<file path="config.mk">
export PLATFORM = asap7
export DESIGN_NAME = instr_prefetch_queue
export DESIGN_NICKNAME = d
export VERILOG_FILES = /design/src/rtl/fetch_pkg.sv /design/src/rtl/prefetch_fifo.sv /design/src/rtl/instr_prefetch_queue.sv
export SDC_FILE = /design/constraint.sdc
export NUM_CORES = 1
export LEC_CHECK = 0
export ABC_CLOCK_PERIOD_IN_PS = 296
export BUFFER_PORTS_ARGS = -buffer_cell BUFx3_ASAP7_75t_R
export CAP_MARGIN = 20
export CORE_ASPECT_RATIO = 1.25
export CORE_MARGIN = 1.2
export CORE_UTILIZATION = 40
export CORNER = BC
export CTS_CLUSTER_SIZE = 40
export DETAILED_ROUTE_END_ITERATION = 10
export PLACE_DENSITY_LB_ADDON = 0.08
export SLEW_MARGIN = 10
export SYNTH_ARGS = -nofsm -noshare
export SYNTH_HDL_FRONTEND = slang
export SYNTH_SLANG_ARGS = --single-unit
</file>
<file path="constraint.sdc">
# times in ps, capacitances in fF
create_clock -name clock -period 296 [get_ports clock]
set_clock_uncertainty 5 [all_clocks]
set_input_delay 14.8 -clock clock [delete_from_list [all_inputs] [get_ports clock]]
set_output_delay 14.8 -clock clock [all_outputs]
set_load 5 [all_outputs]
</file>
<file path="src/rtl/fetch_pkg.sv">
// fetch_pkg: shared types and constants for the instruction prefetch queue.
package fetch_pkg;

   localparam int XLEN = 32;
   localparam logic [XLEN-1:0] PC_STEP = 32'd4;

   // Prefetch control states
   typedef enum logic [1:0] {
      IDLE  = 2'd0,
      RUN   = 2'd1,
      FLUSH = 2'd2
   } fetch_state_t;

   // One queued fetch result: address and the instruction word found there
   typedef struct packed {
      logic [XLEN-1:0] pc;
      logic [XLEN-1:0] instr;
   } fetch_entry_t;

   // Force a fetch address onto a word boundary
   function automatic logic [XLEN-1:0] align_pc(input logic [XLEN-1:0] pc);
      return {pc[XLEN-1:2], 2'b00};
   endfunction

endpackage

</file>
<file path="src/rtl/prefetch_fifo.sv">
// prefetch_fifo: DEPTH-entry synchronous FIFO of fetch entries with a
// synchronous flush. Head entry is visible on pop_data whenever not empty.
module prefetch_fifo
   import fetch_pkg::*;
#(
   parameter int DEPTH = 4
) (
   input  logic                         clock,
   input  logic                         reset,
   input  logic                         flush,
   input  logic                         push,
   input  fetch_entry_t                 push_data,
   input  logic                         pop,
   output fetch_entry_t                 pop_data,
   output logic                         full,
   output logic                         empty,
   output logic [$clog2(DEPTH+1)-1:0]   count
);

   localparam int AW = $clog2(DEPTH);
   localparam int CW = $clog2(DEPTH+1);

   fetch_entry_t    mem [DEPTH];
   logic [AW-1:0]   wr_ptr_reg;
   logic [AW-1:0]   rd_ptr_reg;
   logic [CW-1:0]   count_reg;

   // Pointer and occupancy bookkeeping; flush empties the queue in one cycle
   always_ff @(posedge clock or negedge reset) begin
      if (!reset) begin
         wr_ptr_reg <= '0;
         rd_ptr_reg <= '0;
         count_reg  <= '0;
      end else if (flush) begin
         wr_ptr_reg <= '0;
         rd_ptr_reg <= '0;
         count_reg  <= '0;
      end else begin
         if (push)
            wr_ptr_reg <= wr_ptr_reg + AW'(1);
         if (pop)
            rd_ptr_reg <= rd_ptr_reg + AW'(1);
         count_reg <= count_reg + CW'(push) - CW'(pop);
      end
   end

   // Entry storage; contents need no reset because count gates visibility
   always_ff @(posedge clock) begin
      if (push && !flush)
         mem[wr_ptr_reg] <= push_data;
   end

   assign pop_data = mem[rd_ptr_reg];
   assign count    = count_reg;
   assign full     = (count_reg == CW'(DEPTH));
   assign empty    = (count_reg == '0);

endmodule

</file>
<file path="src/rtl/instr_prefetch_queue.sv">
// instr_prefetch_queue: issues sequential instruction fetches, tracks
// in-flight requests with a credit limit of DEPTH, queues returned words and
// discards stale responses after a redirect.
// Optional macro PREFETCH_BYPASS_EN: a response arriving while the queue is
// empty is forwarded to out_* in the same cycle.
module instr_prefetch_queue
   import fetch_pkg::*;
#(
   parameter int              DEPTH    = 4,
   parameter logic [XLEN-1:0] RESET_PC = 32'h0000_0000
) (
   input  logic             clock,
   input  logic             reset,
   input  logic             redirect_valid,
   input  logic [XLEN-1:0]  redirect_pc,
   output logic             imem_req_valid,
   input  logic             imem_req_ready,
   output logic [XLEN-1:0]  imem_req_addr,
   input  logic             imem_rsp_valid,
   input  logic [XLEN-1:0]  imem_rsp_data,
   output logic             out_valid,
   input  logic             out_ready,
   output logic [XLEN-1:0]  out_instr,
   output logic [XLEN-1:0]  out_pc
);

   localparam int CW = $clog2(DEPTH+1);

   fetch_state_t    state_reg, state_next;
   logic [XLEN-1:0] fetch_pc_reg, fetch_pc_next;
   logic [XLEN-1:0] rsp_pc_reg, rsp_pc_next;
   logic [CW-1:0]   outstanding_reg, outstanding_next;
   logic [CW-1:0]   drop_cnt_reg, drop_cnt_next;

   logic            fifo_push, fifo_pop, fifo_full, fifo_empty;
   logic [CW-1:0]   fifo_count;
   fetch_entry_t    fifo_head, push_entry, out_entry;
   logic            out_valid_int;

   logic            req_fire, rsp_accept, rsp_keep, rsp_drop;
   logic [CW:0]     credits_used;

   // Every request in flight or word already queued consumes one slot
   assign credits_used   = {1'b0, outstanding_reg} + {1'b0, fifo_count};
   assign imem_req_valid = (state_reg == RUN) && (credits_used < (CW+1)'(DEPTH));
   assign imem_req_addr  = fetch_pc_reg;
   assign req_fire       = imem_req_valid && imem_req_ready;

   // Responses with nothing outstanding are spurious and ignored
   assign rsp_accept = imem_rsp_valid && (outstanding_reg != '0);
   assign rsp_keep   = rsp_accept && (drop_cnt_reg == '0);
   assign rsp_drop   = rsp_accept && (drop_cnt_reg != '0);

   assign push_entry.pc    = rsp_pc_reg;
   assign push_entry.instr = imem_rsp_data;

`ifdef PREFETCH_BYPASS_EN
   // Empty queue: forward the arriving word directly; store it only if not taken
   assign out_valid_int = !fifo_empty || rsp_keep;
   assign out_entry     = fifo_empty ? push_entry : fifo_head;
   assign fifo_push     = rsp_keep && !redirect_valid && !fifo_full &&
                          !(fifo_empty && out_ready);
   assign fifo_pop      = !fifo_empty && out_ready && !redirect_valid;
`else
   // Output is driven purely from queue storage
   assign out_valid_int = !fifo_empty;
   assign out_entry     = fifo_head;
   assign fifo_push     = rsp_keep && !redirect_valid && !fifo_full;
   assign fifo_pop      = out_valid_int && out_ready && !redirect_valid;
`endif

   assign out_valid = out_valid_int;
   assign out_instr = out_valid_int ? out_entry.instr : '0;
   assign out_pc    = out_valid_int ? out_entry.pc    : '0;

   prefetch_fifo #(
      .DEPTH     (DEPTH)
   ) u_fifo (
      .clock     (clock),
      .reset     (reset),
      .flush     (redirect_valid),
      .push      (fifo_push),
      .push_data (push_entry),
      .pop       (fifo_pop),
      .pop_data  (fifo_head),
      .full      (fifo_full),
      .empty     (fifo_empty),
      .count     (fifo_count)
   );

   // Next-state, PC and counter update; redirect overrides everything else
   always_comb begin
      state_next       = state_reg;
      fetch_pc_next    = fetch_pc_reg;
      rsp_pc_next      = rsp_pc_reg;
      drop_cnt_next    = drop_cnt_reg;
      outstanding_next = outstanding_reg + CW'(req_fire) - CW'(rsp_accept);

      if (req_fire)
         fetch_pc_next = fetch_pc_reg + PC_STEP;
      if (rsp_keep)
         rsp_pc_next = rsp_pc_reg + PC_STEP;
      if (rsp_drop)
         drop_cnt_next = drop_cnt_reg - CW'(1);

      unique case (state_reg)
         IDLE:    state_next = RUN;
         RUN:     state_next = RUN;
         FLUSH:   if (drop_cnt_next == '0) state_next = RUN;
         default: state_next = IDLE;
      endcase

      // Everything still in flight after this cycle belongs to the old stream
      if (redirect_valid) begin
         fetch_pc_next = align_pc(redirect_pc);
         rsp_pc_next   = align_pc(redirect_pc);
         drop_cnt_next = outstanding_next;
         state_next    = (outstanding_next != '0) ? FLUSH : RUN;
      end
   end

   // Control registers with asynchronous active-low reset
   always_ff @(posedge clock or negedge reset) begin
      if (!reset) begin
         state_reg       <= IDLE;
         fetch_pc_reg    <= RESET_PC;
         rsp_pc_reg      <= RESET_PC;
         outstanding_reg <= '0;
         drop_cnt_reg    <= '0;
      end else begin
         state_reg       <= state_next;
         fetch_pc_reg    <= fetch_pc_next;
         rsp_pc_reg      <= rsp_pc_next;
         outstanding_reg <= outstanding_next;
         drop_cnt_reg    <= drop_cnt_next;
      end
   end

endmodule

</file>
Yosys cells after proc, flatten, opt, wreduce, memory -nomap -nowiden
Memories as Yosys holds them, arrays and structs flattened.
Index checks and enable logic that the tools add are counted.
- input bits: 70
- bits in writable memories: 256
- output and inout port bits: 98
- register bits after elaboration: 79
- memories: 1
- magnitude comparators: 1
- mux-type cells: 19
- reduce and logical (&&, ||, !) cells: 25
- equality and inequality tests: 4
- add/subtract/negate cells: 10
- memories (name ; words ; width ; read ports ; clocked after memory_dff ; wr ports ; RTL line ; text):
    u_fifo.mem ; 4 ; 64 ; 1 ; 0 ; 1 ; prefetch_fifo.sv:23 ; fetch_entry_t mem [DEPTH];
- operators with widths (operator ; count):
    32-bit 2-to-1 mux ; 6
    32-bit by 3-bit adder with 32-bit output, second input constant ; 2
    2-bit 2-to-1 mux ; 7
    1-bit logical AND ; 10
    3-bit logical NOT ; 3
    3-bit 2-to-1 mux ; 3
    3-bit nonzero test ; 3
    2-bit nonzero test ; 4
    3-bit by 1-bit adder with 3-bit output ; 2
    3-bit by 1-bit subtractor with 3-bit output ; 2
    2-bit by 1-bit adder with 2-bit output, second input constant ; 2
    3-bit by 3-bit adder with 4-bit output ; 1
    4-bit by 3-bit less-than comparator with 1-bit output, second input constant ; 1
    2-bit one-hot mux with 2 select lines ; 1
    3-bit == test, second input constant ; 1
    1-bit logical NOT ; 3
    3-bit != test, second input constant ; 1
    3-bit by 1-bit subtractor with 3-bit output, second input constant ; 1
    2-bit by 1-bit == test with 1-bit output, second input constant ; 1
    2-bit == test, second input constant ; 1
    2-bit logical NOT ; 1
    1-bit 2-to-1 mux ; 2
    2-bit OR reduction ; 1

Longest topological paths before layout
Gate-level depths: netlist (run 1).
- depth in word-level cells: 9
- mapped depth: 12
- mapped depth without buffers: 10

By module
A second synthesis (run 1) with hierarchy kept.
- cell total of the unflattened synthesis: 2081
- area total of the unflattened synthesis: 262.221 um^2
- modules (own cells, without submodules) (module ; times used ; area each (um^2) ; cells an instance ; seq. area each (um^2)):
    prefetch_fifo ; 1 ; 195.241 ; 1568 ; 77.303
    instr_prefetch_queue ; 1 ; 66.981 ; 513 ; 25.777

Worst setup path before layout (run 1)
Ideal clock, no wire load.
- path type: register to register
- start: reg outstanding_reg[1]
- end: reg state_reg[1]
- buffers on the path: 1
- arrival: 275.5 ps
- path slack: 0.3 ps
- library setup time: 15.3 ps
- period minus slack after synthesis: 295.7 ps
- stages on the path, launching flop included: 11
- path through: DFFASRHQNx1 INVx1 MAJx2 OR3x1 BUFx2 NAND2x1 AOI21x1 FAx1 AO21x1 OA21x2 OAI21x1
- longest elaborated chain between the ends: 9
- elaborated cells between the ends (all ways): 15
- RTL lines (element ; RTL line ; text):
    start, declared ; instr_prefetch_queue.sv:32 ; logic [CW-1:0] outstanding_reg, outstanding_next;
    start signal, assigned ; instr_prefetch_queue.sv:134 ; outstanding_reg <= outstanding_next;
    3-bit by 3-bit adder with 4-bit output ; instr_prefetch_queue.sv:44 ; assign credits_used = {1'b0, outstanding_reg} + {1'b0, fifo_count};
    4-bit by 3-bit less-than comparator with 1-bit output ; instr_prefetch_queue.sv:45 ; assign imem_req_valid = (state_reg == RUN) && (credits_used < (CW+1)'(DEPTH));
    1-bit logical AND ; instr_prefetch_queue.sv:45 ;
    1-bit logical AND ; instr_prefetch_queue.sv:47 ; assign req_fire = imem_req_valid && imem_req_ready;
    3-bit by 1-bit adder with 3-bit output ; instr_prefetch_queue.sv:97 ; outstanding_next = outstanding_reg + CW'(req_fire) - CW'(rsp_accept);
    3-bit by 1-bit subtractor with 3-bit output ; instr_prefetch_queue.sv:97 ;
    3-bit nonzero test ; instr_prefetch_queue.sv:118 ; state_next = (outstanding_next != '0) ? FLUSH : RUN;
    2-bit 2-to-1 mux ; instr_prefetch_queue.sv:118 ;
    2-bit 2-to-1 mux ; instr_prefetch_queue.sv:114 ; if (redirect_valid) begin
    end signal, assigned ; instr_prefetch_queue.sv:131 ; state_reg <= state_next;
    end, declared ; instr_prefetch_queue.sv:29 ; fetch_state_t state_reg, state_next;
Several ways; a longest one is shown, not always the timed one.
A chain may end at the register's enable or synchronous reset.

Worst setup path after layout (run 1)
- start: reg u_fifo.rd_ptr_reg[0]
- end: out out_instr[26]
- longest elaborated chain between the ends: 2
- RTL lines (element ; RTL line ; text):
    start, declared ; prefetch_fifo.sv:25 ; logic [AW-1:0] rd_ptr_reg;
    start signal, assigned ; prefetch_fifo.sv:42 ; rd_ptr_reg <= rd_ptr_reg + AW'(1);
    memory read 4 x 64 bit ; - ;
    32-bit 2-to-1 mux ; instr_prefetch_queue.sv:73 ; assign out_instr = out_valid_int ? out_entry.instr : '0;
    end, declared ; instr_prefetch_queue.sv:23 ; output logic [XLEN-1:0] out_instr,
No other way between the ends.

==> impl_metrics.py, run 1 <==
metrics = {
    "worst_hold_path": {
        "hp-start": "redirect_pc[13]",
        "hold_path_class": "in -> reg",
        "whs_endpoint": "rsp_pc_reg[13]",
        "whs_path_depth": 6,
    },
    "worst_setup_path": {
        "worstSetupStartpointType": "flop",
        "cp_slowest_cell": "DFFASRHQNx1",
        "crit_chain": "BUFx3 -> BUFx6f -> OA211x2 -> OA21x2 -> BUFx3",
        "cp_max_fo": 47,
        "required_ps": 276,
        "worstPathArrival_ps": 271,
        "reg2reg_from": "imem_req_addr[14]",
        "worst-setup-path-type": "reg -> out",
        "ff2ff_path_depth": 6,
        "worstReg2RegEnd": "imem_req_addr[30]",
        "cpPeakStageDelay_ps": 51,
        "cpMostUsedCell": "BUFx3",
        "regToRegSetupSlack_ps": 20,
        "crit_path_end_kind": "primary output",
    },
    "clock_network": {
        "cts_max_path_buffers": 3,
        "cts_tree": "done",
        "cts_max_level": 1,
        "numCtsBuffers": 18,
        "root_buffer": "BUFx8",
        "clk_pin_slew_ps": 16,
        "clkSinkCount": 323,
        "insertion_delay_ps": 68,
    },
    "placement": {
        "portBuffers": 161,
        "dp_cells": 2148,
        "dp_hpwl_um": 3380,
        "gp_congestion": 0.558,
    },
    "final_layout": {
        "nets": 2373,
        "largest_reg_flops": 248,
        "area.growth.synth_to_final_pct": 21.2,
        "diodes": 0,
        "final_util": 0.494,
        "drive_gt1_frac": 0.464,
        "fin_cells": 2511,
    },
    "timing": {
        "setup_viol_count_final": 0,
        "rsz0062_at_grt": "no",
        "min_period_ps": 291,
        "worst_pin_slew_ps": 145,
        "max_clock_freq_ghz": 3.44,
        "drv_slew": 0,
        "tns_ps": 0,
        "period_share": 0.983,
        "slew_headroom": 0.546,
        "hold_viol": 0,
    },
    "logic_synthesis": {
        "synth_cell_type_count": 38,
        "synth_top_area_share": 0.307,
        "synth_area_per_cell_um2": 0.130,
        "synthArstFlopShare": 0.232,
        "yosysTopAreaCell": "DFFHQNx1",
        "netlist_top_cells_count": "DFFHQNx1 (248), NAND2x1 (200), INVx1 (178)",
        "synth_warnings": 1,
        "yosysMostFrequentCell": "DFFHQNx1",
        "ys_seq_area_frac": 0.428,
        "yosys-top-cells-area": "DFFHQNx1 (31%), DFFASRHQNx1 (12%), NAND2x1 (7.4%)",
        "ys.flop_type": "DFFHQNx1",
        "synthCells": 1808,
        "ys_ff_latch": 323,
        "netlist_area_um2": 236,
    },
    "pwr": {
        "peakVddDrop_uv": 13300,
        "combPwrFrac": 0.456,
        "pwr-share-clk": 0.175,
        "leakage_nw": 187,
        "p_seq_frac": 0.369,
        "power-per-cell-area_mw_per_mm2": 23900,
        "power.internal_mw": 4.46,
        "power.share.switching": 0.348,
        "p_switching_mw": 2.38,
    },
    "floorplan": {
        "ios": 168,
        "core-area_um2": 579,
        "die_area_um2": 712,
        "initial_utilization": 0.407,
        "die_width_um": 24.1,
        "rows": 99,
        "die_y_um": 29.5,
    },
    "routing": {
        "drc": 0,
        "vias": 17500,
        "drt-vias-per-instance": 6.95,
        "wl_per_cell_um": 2.15,
        "firstDrtPassIters": 4,
        "drt_first_iter_violations": 322,
        "routed_wl_um": 5390,
        "drtAntennaViolNets": 0,
    },
    "global_route": {
        "gr-total-overflow": 0,
        "grt_pass1_wl_um": 8350,
        "grt_use_total": 0.0889,
        "grt_max_degree": 99,
        "first_global_vias": 16100,
    },
    "flow_run": {
        "maxCapViolCount": 0,
    },
    "run_status": {
        "outcome": "finished clean",
    },
}
-- per-stage QoR --
stage	hold slack, ps	power [mW]	instance area (um^2)	setup WS, ps
floorplan	-7.10	4.87	239	0.277
global placement	24.4	5.54	254	35.5
CTS	0.0886	6.89	286	0.562
global route	2.26	7.07	286	0.0587
finish	5.04	6.84	286	5.16
detailed placement	21.1	5.55	255	33.2
-- cell type report --
class,instances,area (um^2)
tap,198,5.77
sequential,323,101
timing repair buffer,551,44.6
clock inverter,4,0.292
clock buffer,28,6.59
inverter,178,7.80
multi-input combinational,1150,116
tie,79,3.46
fill,3088,293
-- worst max path at each step --
stage / endpoint / startpoint / cells after the start / slack [ps]
global route: out_instr[26] / u_fifo.rd_ptr_reg[0] / 5 / 0.06
global placement: state_reg[1] / outstanding_reg[0] / 10 / 35
floorplan: state_reg[1] / outstanding_reg[1] / 10 / 0.3
finish: out_instr[26] / u_fifo.rd_ptr_reg[0] / 5 / 5
detailed placement: u_fifo.mem[2][26] / outstanding_reg[0] / 6 / 33
CTS: out_pc[15] / u_fifo.count[0] / 5 / 0.6
-- power groups by stage --
| stage | registers [mW] | clock network (mW) | logic (mW) |
|---|---|---|---|
| 6_report | 2.52 | 1.20 | 3.12 |
| 5_1_grt | 2.54 | 1.27 | 3.26 |
| 4_1_cts | 2.53 | 1.22 | 3.14 |
| 3_5_place_dp | 2.58 | 0 | 2.97 |
| 3_3_place_gp | 2.58 | 0 | 2.96 |
| 2_1_floorplan | 2.54 | 0 | 2.33 |
-- placed cells by master, fill, tap and decap left out, drive strengths merged, types with 22 or more instances in the layout --
master and count:
AND2 154, AO21 171, AOI21 64, BUF 579, DFFASRHQN 75, DFFHQN 248, INV 182, NAND2 200
NOR2 80, OA21 132, OA211 130, OR3 34, OR4 22, TIEHI 75, XNOR2 24
-- what timing repair did --
| item | in CTS | in global routing |
|---|---|---|
| pin swaps | 0 | 2 |
| hold buffers | 331 | 0 |
| endpoints found under the hold margin | 258 | 0 |
| resized for setup | 1 | 2 |
| setup endpoints to repair | 62 | 62 |
| setup buffers | 0 | 0 |
-- per-layer routing --
metal | up-vias | share of wire | wire length (um) | GRT usage
M3 | 694 | 0.50 | 2700 | 0.192
M2 | 9731 | 0.41 | 2230 | 0.207
M4 | 92 | 0.068 | 364 | 0.0182
M5 | 0 | 0.018 | 96 | 0.0131
M6 | 0 | 0 | 0 | 0
M1 | 6933 | - | - | -
M7 | - | 0 | 0 | 0
-- worst max-delay path: cells and delay by family, from the launching register on --
kind / cells / cell delay, ps
buf+inv: 3 / 59
flops: 1 / 51
compound gates: 2 / 61
-- kinds of logic after synthesis --
family,Yosys count,synth area share
XOR/XNOR,41,0.0279
AND/OR/NAND/NOR,575,0.223
other,2,0.000371
AO/OA/AOI/OAI,529,0.236
flip-flops,323,0.428
adder cells (fa/ha/maj),5,0.00340
buffers and inverters,333,0.0816
No activity file was read; power rests on OpenSTA's default activity.
==> run 2: changes to the inputs <==
- HOLD_SLACK_MARGIN: not set -> 10.0
==> run 2 against run 1 <==
Net effect: sequential power about the same; global-route usage up 0.098 points; count of clock-buffer cells in the layout unchanged; combinational power about the same; die area unchanged; sequential share of layout area down 0.52 points; hold slack better by 8.9 ps; setup slack better by 3.7 ps; routed wire length up 1.2%; final area up 1.5%; cell count up 2.3%; clock power about the same.
==> impl_metrics.py, run 2 (synthesized netlist as in run 1, its figures left out) <==
metrics = {
    "run_status": {
        "outcome": "finished clean",
    },
    "clock_network": {
        "cts_post_setup_buffers_inserted": 0,
        "clk_pin_slew_ps": 15,
        "numCtsBuffers": 18,
        "clkSinkCount": 323,
        "cts_max_path_buffers": 3,
        "cts_tree": "done",
        "root_buffer": "BUFx8",
        "cts_max_level": 1,
        "insertion_delay_ps": 69,
    },
    "placement": {
        "dp_hpwl_um": 3380,
        "gp_congestion": 0.558,
        "portBuffers": 161,
        "dpl_worst_slack_ps": 33.2,
    },
    "timing": {
        "hold_viol": 0,
        "period_share": 0.970,
        "max_clock_freq_ghz": 3.48,
        "tns_ps": 0,
        "setup_ws_ps": 8.86,
        "slew_headroom": 0.572,
        "drv_slew": 0,
        "worst_pin_slew_ps": 137,
        "min_period_ps": 287,
        "rsz0062_at_grt": "no",
        "hold_ws_ps": 13.9,
        "setup_viol_count_final": 0,
    },
    "routing": {
        "drt-vias-per-instance": 6.90,
        "routed_wl_um": 5460,
        "vias": 17700,
        "drtAntennaViolNets": 0,
        "wl_per_cell_um": 2.12,
        "drc": 0,
        "drt_first_iter_violations": 312,
        "firstDrtPassIters": 4,
    },
    "global_route": {
        "grt_max_degree": 99,
        "gr-total-overflow": 0,
        "grt_pass1_wl_um": 8460,
        "first_global_vias": 16400,
        "grt_use_total": 0.0899,
    },
    "pwr": {
        "power.share.switching": 0.348,
        "combPwrFrac": 0.458,
        "p_switching_mw": 2.39,
        "leakage_nw": 189,
        "pwr-share-clk": 0.175,
        "power-per-cell-area_mw_per_mm2": 23700,
        "power.internal_mw": 4.47,
        "peakVddDrop_uv": 13300,
        "p_seq_frac": 0.368,
    },
    "final_layout": {
        "n_fill_cell": 3076,
        "nets": 2432,
        "layout_commonest_cell": "BUFx2",
        "largest_reg_flops": 248,
        "area.growth.synth_to_final_pct": 23.1,
        "final_cell_mix": "BUFx2 (395), DFFHQNx1 (248), BUFx3 (206)",
        "diodes": 0,
        "drive_gt1_frac": 0.477,
    },
    "floorplan": {
        "die_y_um": 29.5,
        "rows": 99,
        "die_width_um": 24.1,
        "ios": 168,
        "die_area_um2": 712,
        "core-area_um2": 579,
        "initial_utilization": 0.407,
    },
    "worst_setup_path": {
        "cpMostUsedCell": "BUFx3",
        "cpPeakStageDelay_ps": 51,
        "cp_max_fo": 47,
        "required_ps": 276,
        "crit_path_end_kind": "primary output",
        "critPathTopFamily": "buffers and inverters",
        "worst-setup-path-type": "reg -> out",
        "crit_chain": "BUFx3 -> BUFx6f -> OA211x2 -> OA21x2 -> BUFx3",
        "worstSetupStartpointType": "flop",
        "crit_buf_inv": 3,
        "cp_slowest_cell": "DFFASRHQNx1",
        "worstPathArrival_ps": 267,
    },
    "flow_run": {
        "maxCapViolCount": 0,
    },
    "worst_hold_path": {
        "hold_path_class": "in -> reg",
    },
}
-- run 2: cell count changes in the layout (fill, tap and decap cells not counted), sizes merged --
cell	previous run	this run
BUF	579	638
-- run 2: worst register-to-register path, stage by stage (launching register included) --
cell         delay (ps)
DFFASRHQNx1          59
NAND3x1              35
AND2x2               29
AND5x2               49
BUFx6f               35
NOR2x1               27
AO21x1               17
BUFx2                14
-- run 2: area by class of cell --
class,count,area [um^2],share of cell area
Clock buffer,28,6.59,0.0227
Multi-Input combinational cell,1150,116,0.401
Tap cell,198,5.77,0.0199
Clock inverter,4,0.292,0.00101
Tie cell,79,3.46,0.0119
Inverter,178,7.80,0.0269
Timing Repair Buffer,610,48.9,0.169
Sequential cell,323,101,0.347
-- run 2: worst paths after layout --
check,start,to,slack (ps),cells after the start
min in group asynchronous,reset,imem_req_addr[25],15,6
max in group asynchronous,reset,imem_req_addr[9],180,7
setup / recovery,u_fifo.rd_ptr_reg[0],out_instr[26],9,5
setup reg to reg,outstanding_reg[0],u_fifo.mem[2][24],21,7
hold reg to reg,u_fifo.mem[2][34],u_fifo.mem[2][34],32,1
hold / removal,redirect_pc[30],rsp_pc_reg[30],14,7
-- run 2: timing repair --
item                                    CTS  global route
pin swaps                                 0             6
hold endpoints to repair                324             0
hold buffers                            390             0
gates resized for setup                   1             2
endpoints found under the setup margin   62            62
-- run 2: metal layers --
layer,vias up,GRT usage,part of all wire,wire length (um)
M1,7051,-,-,-
M2,9866,0.207,0.41,2230
M3,717,0.196,0.50,2750
M4,88,0.0184,0.070,383
M5,0,0.0130,0.017,93
M6,0,0,0,0
M7,-,0,0,0
-- run 2: power groups by stage --
stage	Clock (mW)	Sequential [mW]	Combinational (mW)
finish	1.20	2.52	3.14
floorplan	0	2.54	2.33
global placement	0	2.58	2.96
global route	1.26	2.54	3.29
CTS	1.22	2.53	3.16
detailed placement	0	2.58	2.97
-- run 2: per-stage QoR --
stage	power, mW	instance area (um^2)	cells	utilization
after floorplan	4.87	239	1885	-
after global placement	5.54	254	2147	0.439
after detailed placement	5.55	255	2148	0.440
after CTS	6.91	290	2570	0.501
after global routing	7.10	290	2570	0.501
final	6.86	290	2570	0.501
==> run 3: changes to the inputs <==
--- a/config.mk
+++ b/config.mk
@@ -13,4 +13,5 @@
 export CORE_UTILIZATION = 40
 export CORNER = BC
+export CTS_CLUSTER_DIAMETER = 10
 export CTS_CLUSTER_SIZE = 40
 export DETAILED_ROUTE_END_ITERATION = 10
--- a/constraint.sdc
+++ b/constraint.sdc
@@ -4,3 +4,3 @@
 set_input_delay 14.8 -clock clock [delete_from_list [all_inputs] [get_ports clock]]
 set_output_delay 14.8 -clock clock [all_outputs]
-set_load 5 [all_outputs]
+set_load 1 [all_outputs]
==> run 3 against run 2 <==
Net effect: total power down 4.9%; maximum frequency grew 2.3%; via count down 0.39%; flip-flop and latch count unchanged; sequential share of layout area is 0.39 points lower; die area unchanged; cell count increased by 0.78%; routed wire length rose by 1.2%; critical path type unchanged; critical endpoint is now out_instr[0]; largest cell class unchanged; largest power group unchanged.
==> impl_metrics.py, run 3 (synthesized netlist as in run 1, its figures left out) <==
metrics = {
    "floorplan": {
        "die_width_um": 24.1,
        "rows": 99,
        "ios": 168,
        "die_y_um": 29.5,
        "core-area_um2": 579,
        "die_area_um2": 712,
        "initial_utilization": 0.407,
    },
    "pwr": {
        "leakage_nw": 192,
        "peakVddDrop_uv": 13100,
        "power-per-cell-area_mw_per_mm2": 22300,
    },
    "worst_hold_path": {
        "hold_path_class": "in -> reg",
        "whs_endpoint": "rsp_pc_reg[22]",
        "hp-start": "redirect_pc[22]",
        "whs_path_depth": 7,
    },
    "worst_setup_path": {
        "worstSetupStartpointType": "flop",
        "crit_chain": "BUFx6f -> BUFx6f -> OA211x2 -> OA21x2 -> BUFx3",
        "critical_path_depth": 5,
        "worst-setup-path-type": "reg -> out",
        "critPathTopFamily": "buffers and inverters",
        "crit_path_end_kind": "primary output",
        "regToRegSetupSlack_ps": 20,
        "cpPeakStageDelay_ps": 56,
        "cp_max_fo": 38,
        "crit_buf_inv": 3,
        "cp_slowest_cell": "DFFASRHQNx1",
        "worstPathArrival_ps": 261,
        "worstReg2RegEnd": "rsp_pc_reg[25]",
        "cpMostUsedCell": "BUFx6f",
        "reg2reg_from": "rsp_pc_reg[5]",
        "required_ps": 276,
        "ff2ff_path_depth": 6,
    },
    "routing": {
        "drt-vias-per-instance": 6.82,
        "wl_per_cell_um": 2.13,
        "vias": 17700,
        "drt_first_iter_violations": 350,
        "drtAntennaViolNets": 0,
        "drc": 0,
        "firstDrtPassIters": 4,
        "routed_wl_um": 5520,
    },
    "final_layout": {
        "area.growth.synth_to_final_pct": 24.5,
        "n_fill_cell": 3024,
        "layout_commonest_cell": "BUFx2",
        "final_cell_mix": "BUFx2 (404), DFFHQNx1 (248), BUFx3 (208)",
        "final_util": 0.507,
        "largest_reg_flops": 248,
        "seqCellArea_um2": 101,
        "diodes": 0,
        "drive_gt1_frac": 0.482,
        "nets": 2454,
        "multiInputGateArea_um2": 116,
    },
    "timing": {
        "setup_viol_count_final": 0,
        "drv_slew": 0,
        "hold_viol": 0,
        "min_period_ps": 281,
        "max_clock_freq_ghz": 3.56,
        "worst_pin_slew_ps": 139,
        "period_share": 0.948,
        "rsz0062_at_grt": "no",
        "slew_headroom": 0.566,
        "tns_ps": 0,
    },
    "clock_network": {
        "insertion_delay_ps": 69,
        "cts_tree": "done",
        "clk_pin_slew_ps": 23,
        "cts_max_level": 1,
        "clkSinkCount": 323,
        "cts_max_path_buffers": 3,
        "root_buffer": "BUFx8",
        "numCtsBuffers": 16,
    },
    "global_route": {
        "gr-total-overflow": 0,
        "grt_pass1_wl_um": 8620,
        "grt_max_degree": 68,
        "grt_use_total": 0.0917,
        "first_global_vias": 16700,
    },
    "placement": {
        "portBuffers": 161,
        "gp_congestion": 0.546,
        "dp_hpwl_um": 3470,
    },
    "flow_run": {
        "maxCapViolCount": 0,
    },
    "run_status": {
        "outcome": "finished clean",
    },
}
==> run 3: changes by cell type in the layout (fill, tap and decap cells not counted), moves of 2 or more <==
cell        previous run  this run
BUFx2                395       404
CKINVDCx10             0         2
BUFx3                206       208
INVx2                  3         1
BUFx16f               17        15
BUFx6f                11        21
==> run 3: final cells by class <==
| class | instances | share of cell area |
|---|---|---|
| inverters | 178 | 0.0266 |
| clock buffers | 18 | 0.0174 |
| well taps | 198 | 0.0197 |
| flip-flops and latches | 323 | 0.344 |
| clock inverters | 10 | 0.0101 |
| repair buffers | 634 | 0.174 |
| multi-input cells | 1150 | 0.397 |
| tie cells | 79 | 0.0118 |
==> run 3: power breakdown <==
group	leakage [nW]	internal, mW	switching [mW]
logic	139	1.62	1.18
clock network	6.67	0.537	0.673
registers	45.9	2.24	0.278
==> run 3: per-stage QoR <==
step                std cells  power, mW  hold WS, ps  cell area (um^2)  setup slack (ps)
finish                   2590       6.53         9.61               293              15.3
detailed placement       2155       5.20         23.5               255              28.3
CTS                      2588       6.58         10.0               293              4.28
global placement         2154       5.18         24.4               255              28.0
floorplan                1885       4.51        -7.10               239             0.277
global route             2590       6.77         10.1               293             0.310
==> run 3: repair_timing <==
item                                   4_1_cts  5_1_grt
hold buffers                               403        0
endpoints found under the hold margin      286        0
setup endpoints to repair                   58       59
gates resized for setup                      1        1
setup buffers                                2        2
==> run 3: worst max-delay path by stage <==
stage              endpoint  slack (ps)                  from
2_1_floorplan  state_reg[1]         0.3    outstanding_reg[1]
3_3_place_gp   state_reg[1]          28    outstanding_reg[1]
3_5_place_dp   state_reg[1]          28    outstanding_reg[1]
4_1_cts        out_instr[3]           4       u_fifo.count[0]
5_1_grt        out_instr[3]         0.3       u_fifo.count[0]
6_report       out_instr[0]          15  u_fifo.rd_ptr_reg[0]
==> run 3: per-layer routing <==
layer | vias to the layer above | track usage | wire, um
M7 | - | 0 | 0
M4 | 86 | 0.0161 | 352
M2 | 9762 | 0.212 | 2280
M1 | 7093 | - | -
M5 | 0 | 0.0134 | 100
M3 | 711 | 0.201 | 2790
M6 | 0 | 0 | 0
==> run 3: tightest hold or removal path, stage by stage <==
cell and delay, ps:
BUFx2 10, BUFx2 12, BUFx2 12, BUFx3 11
BUFx2 13, AND2x2 13, AO21x1 12
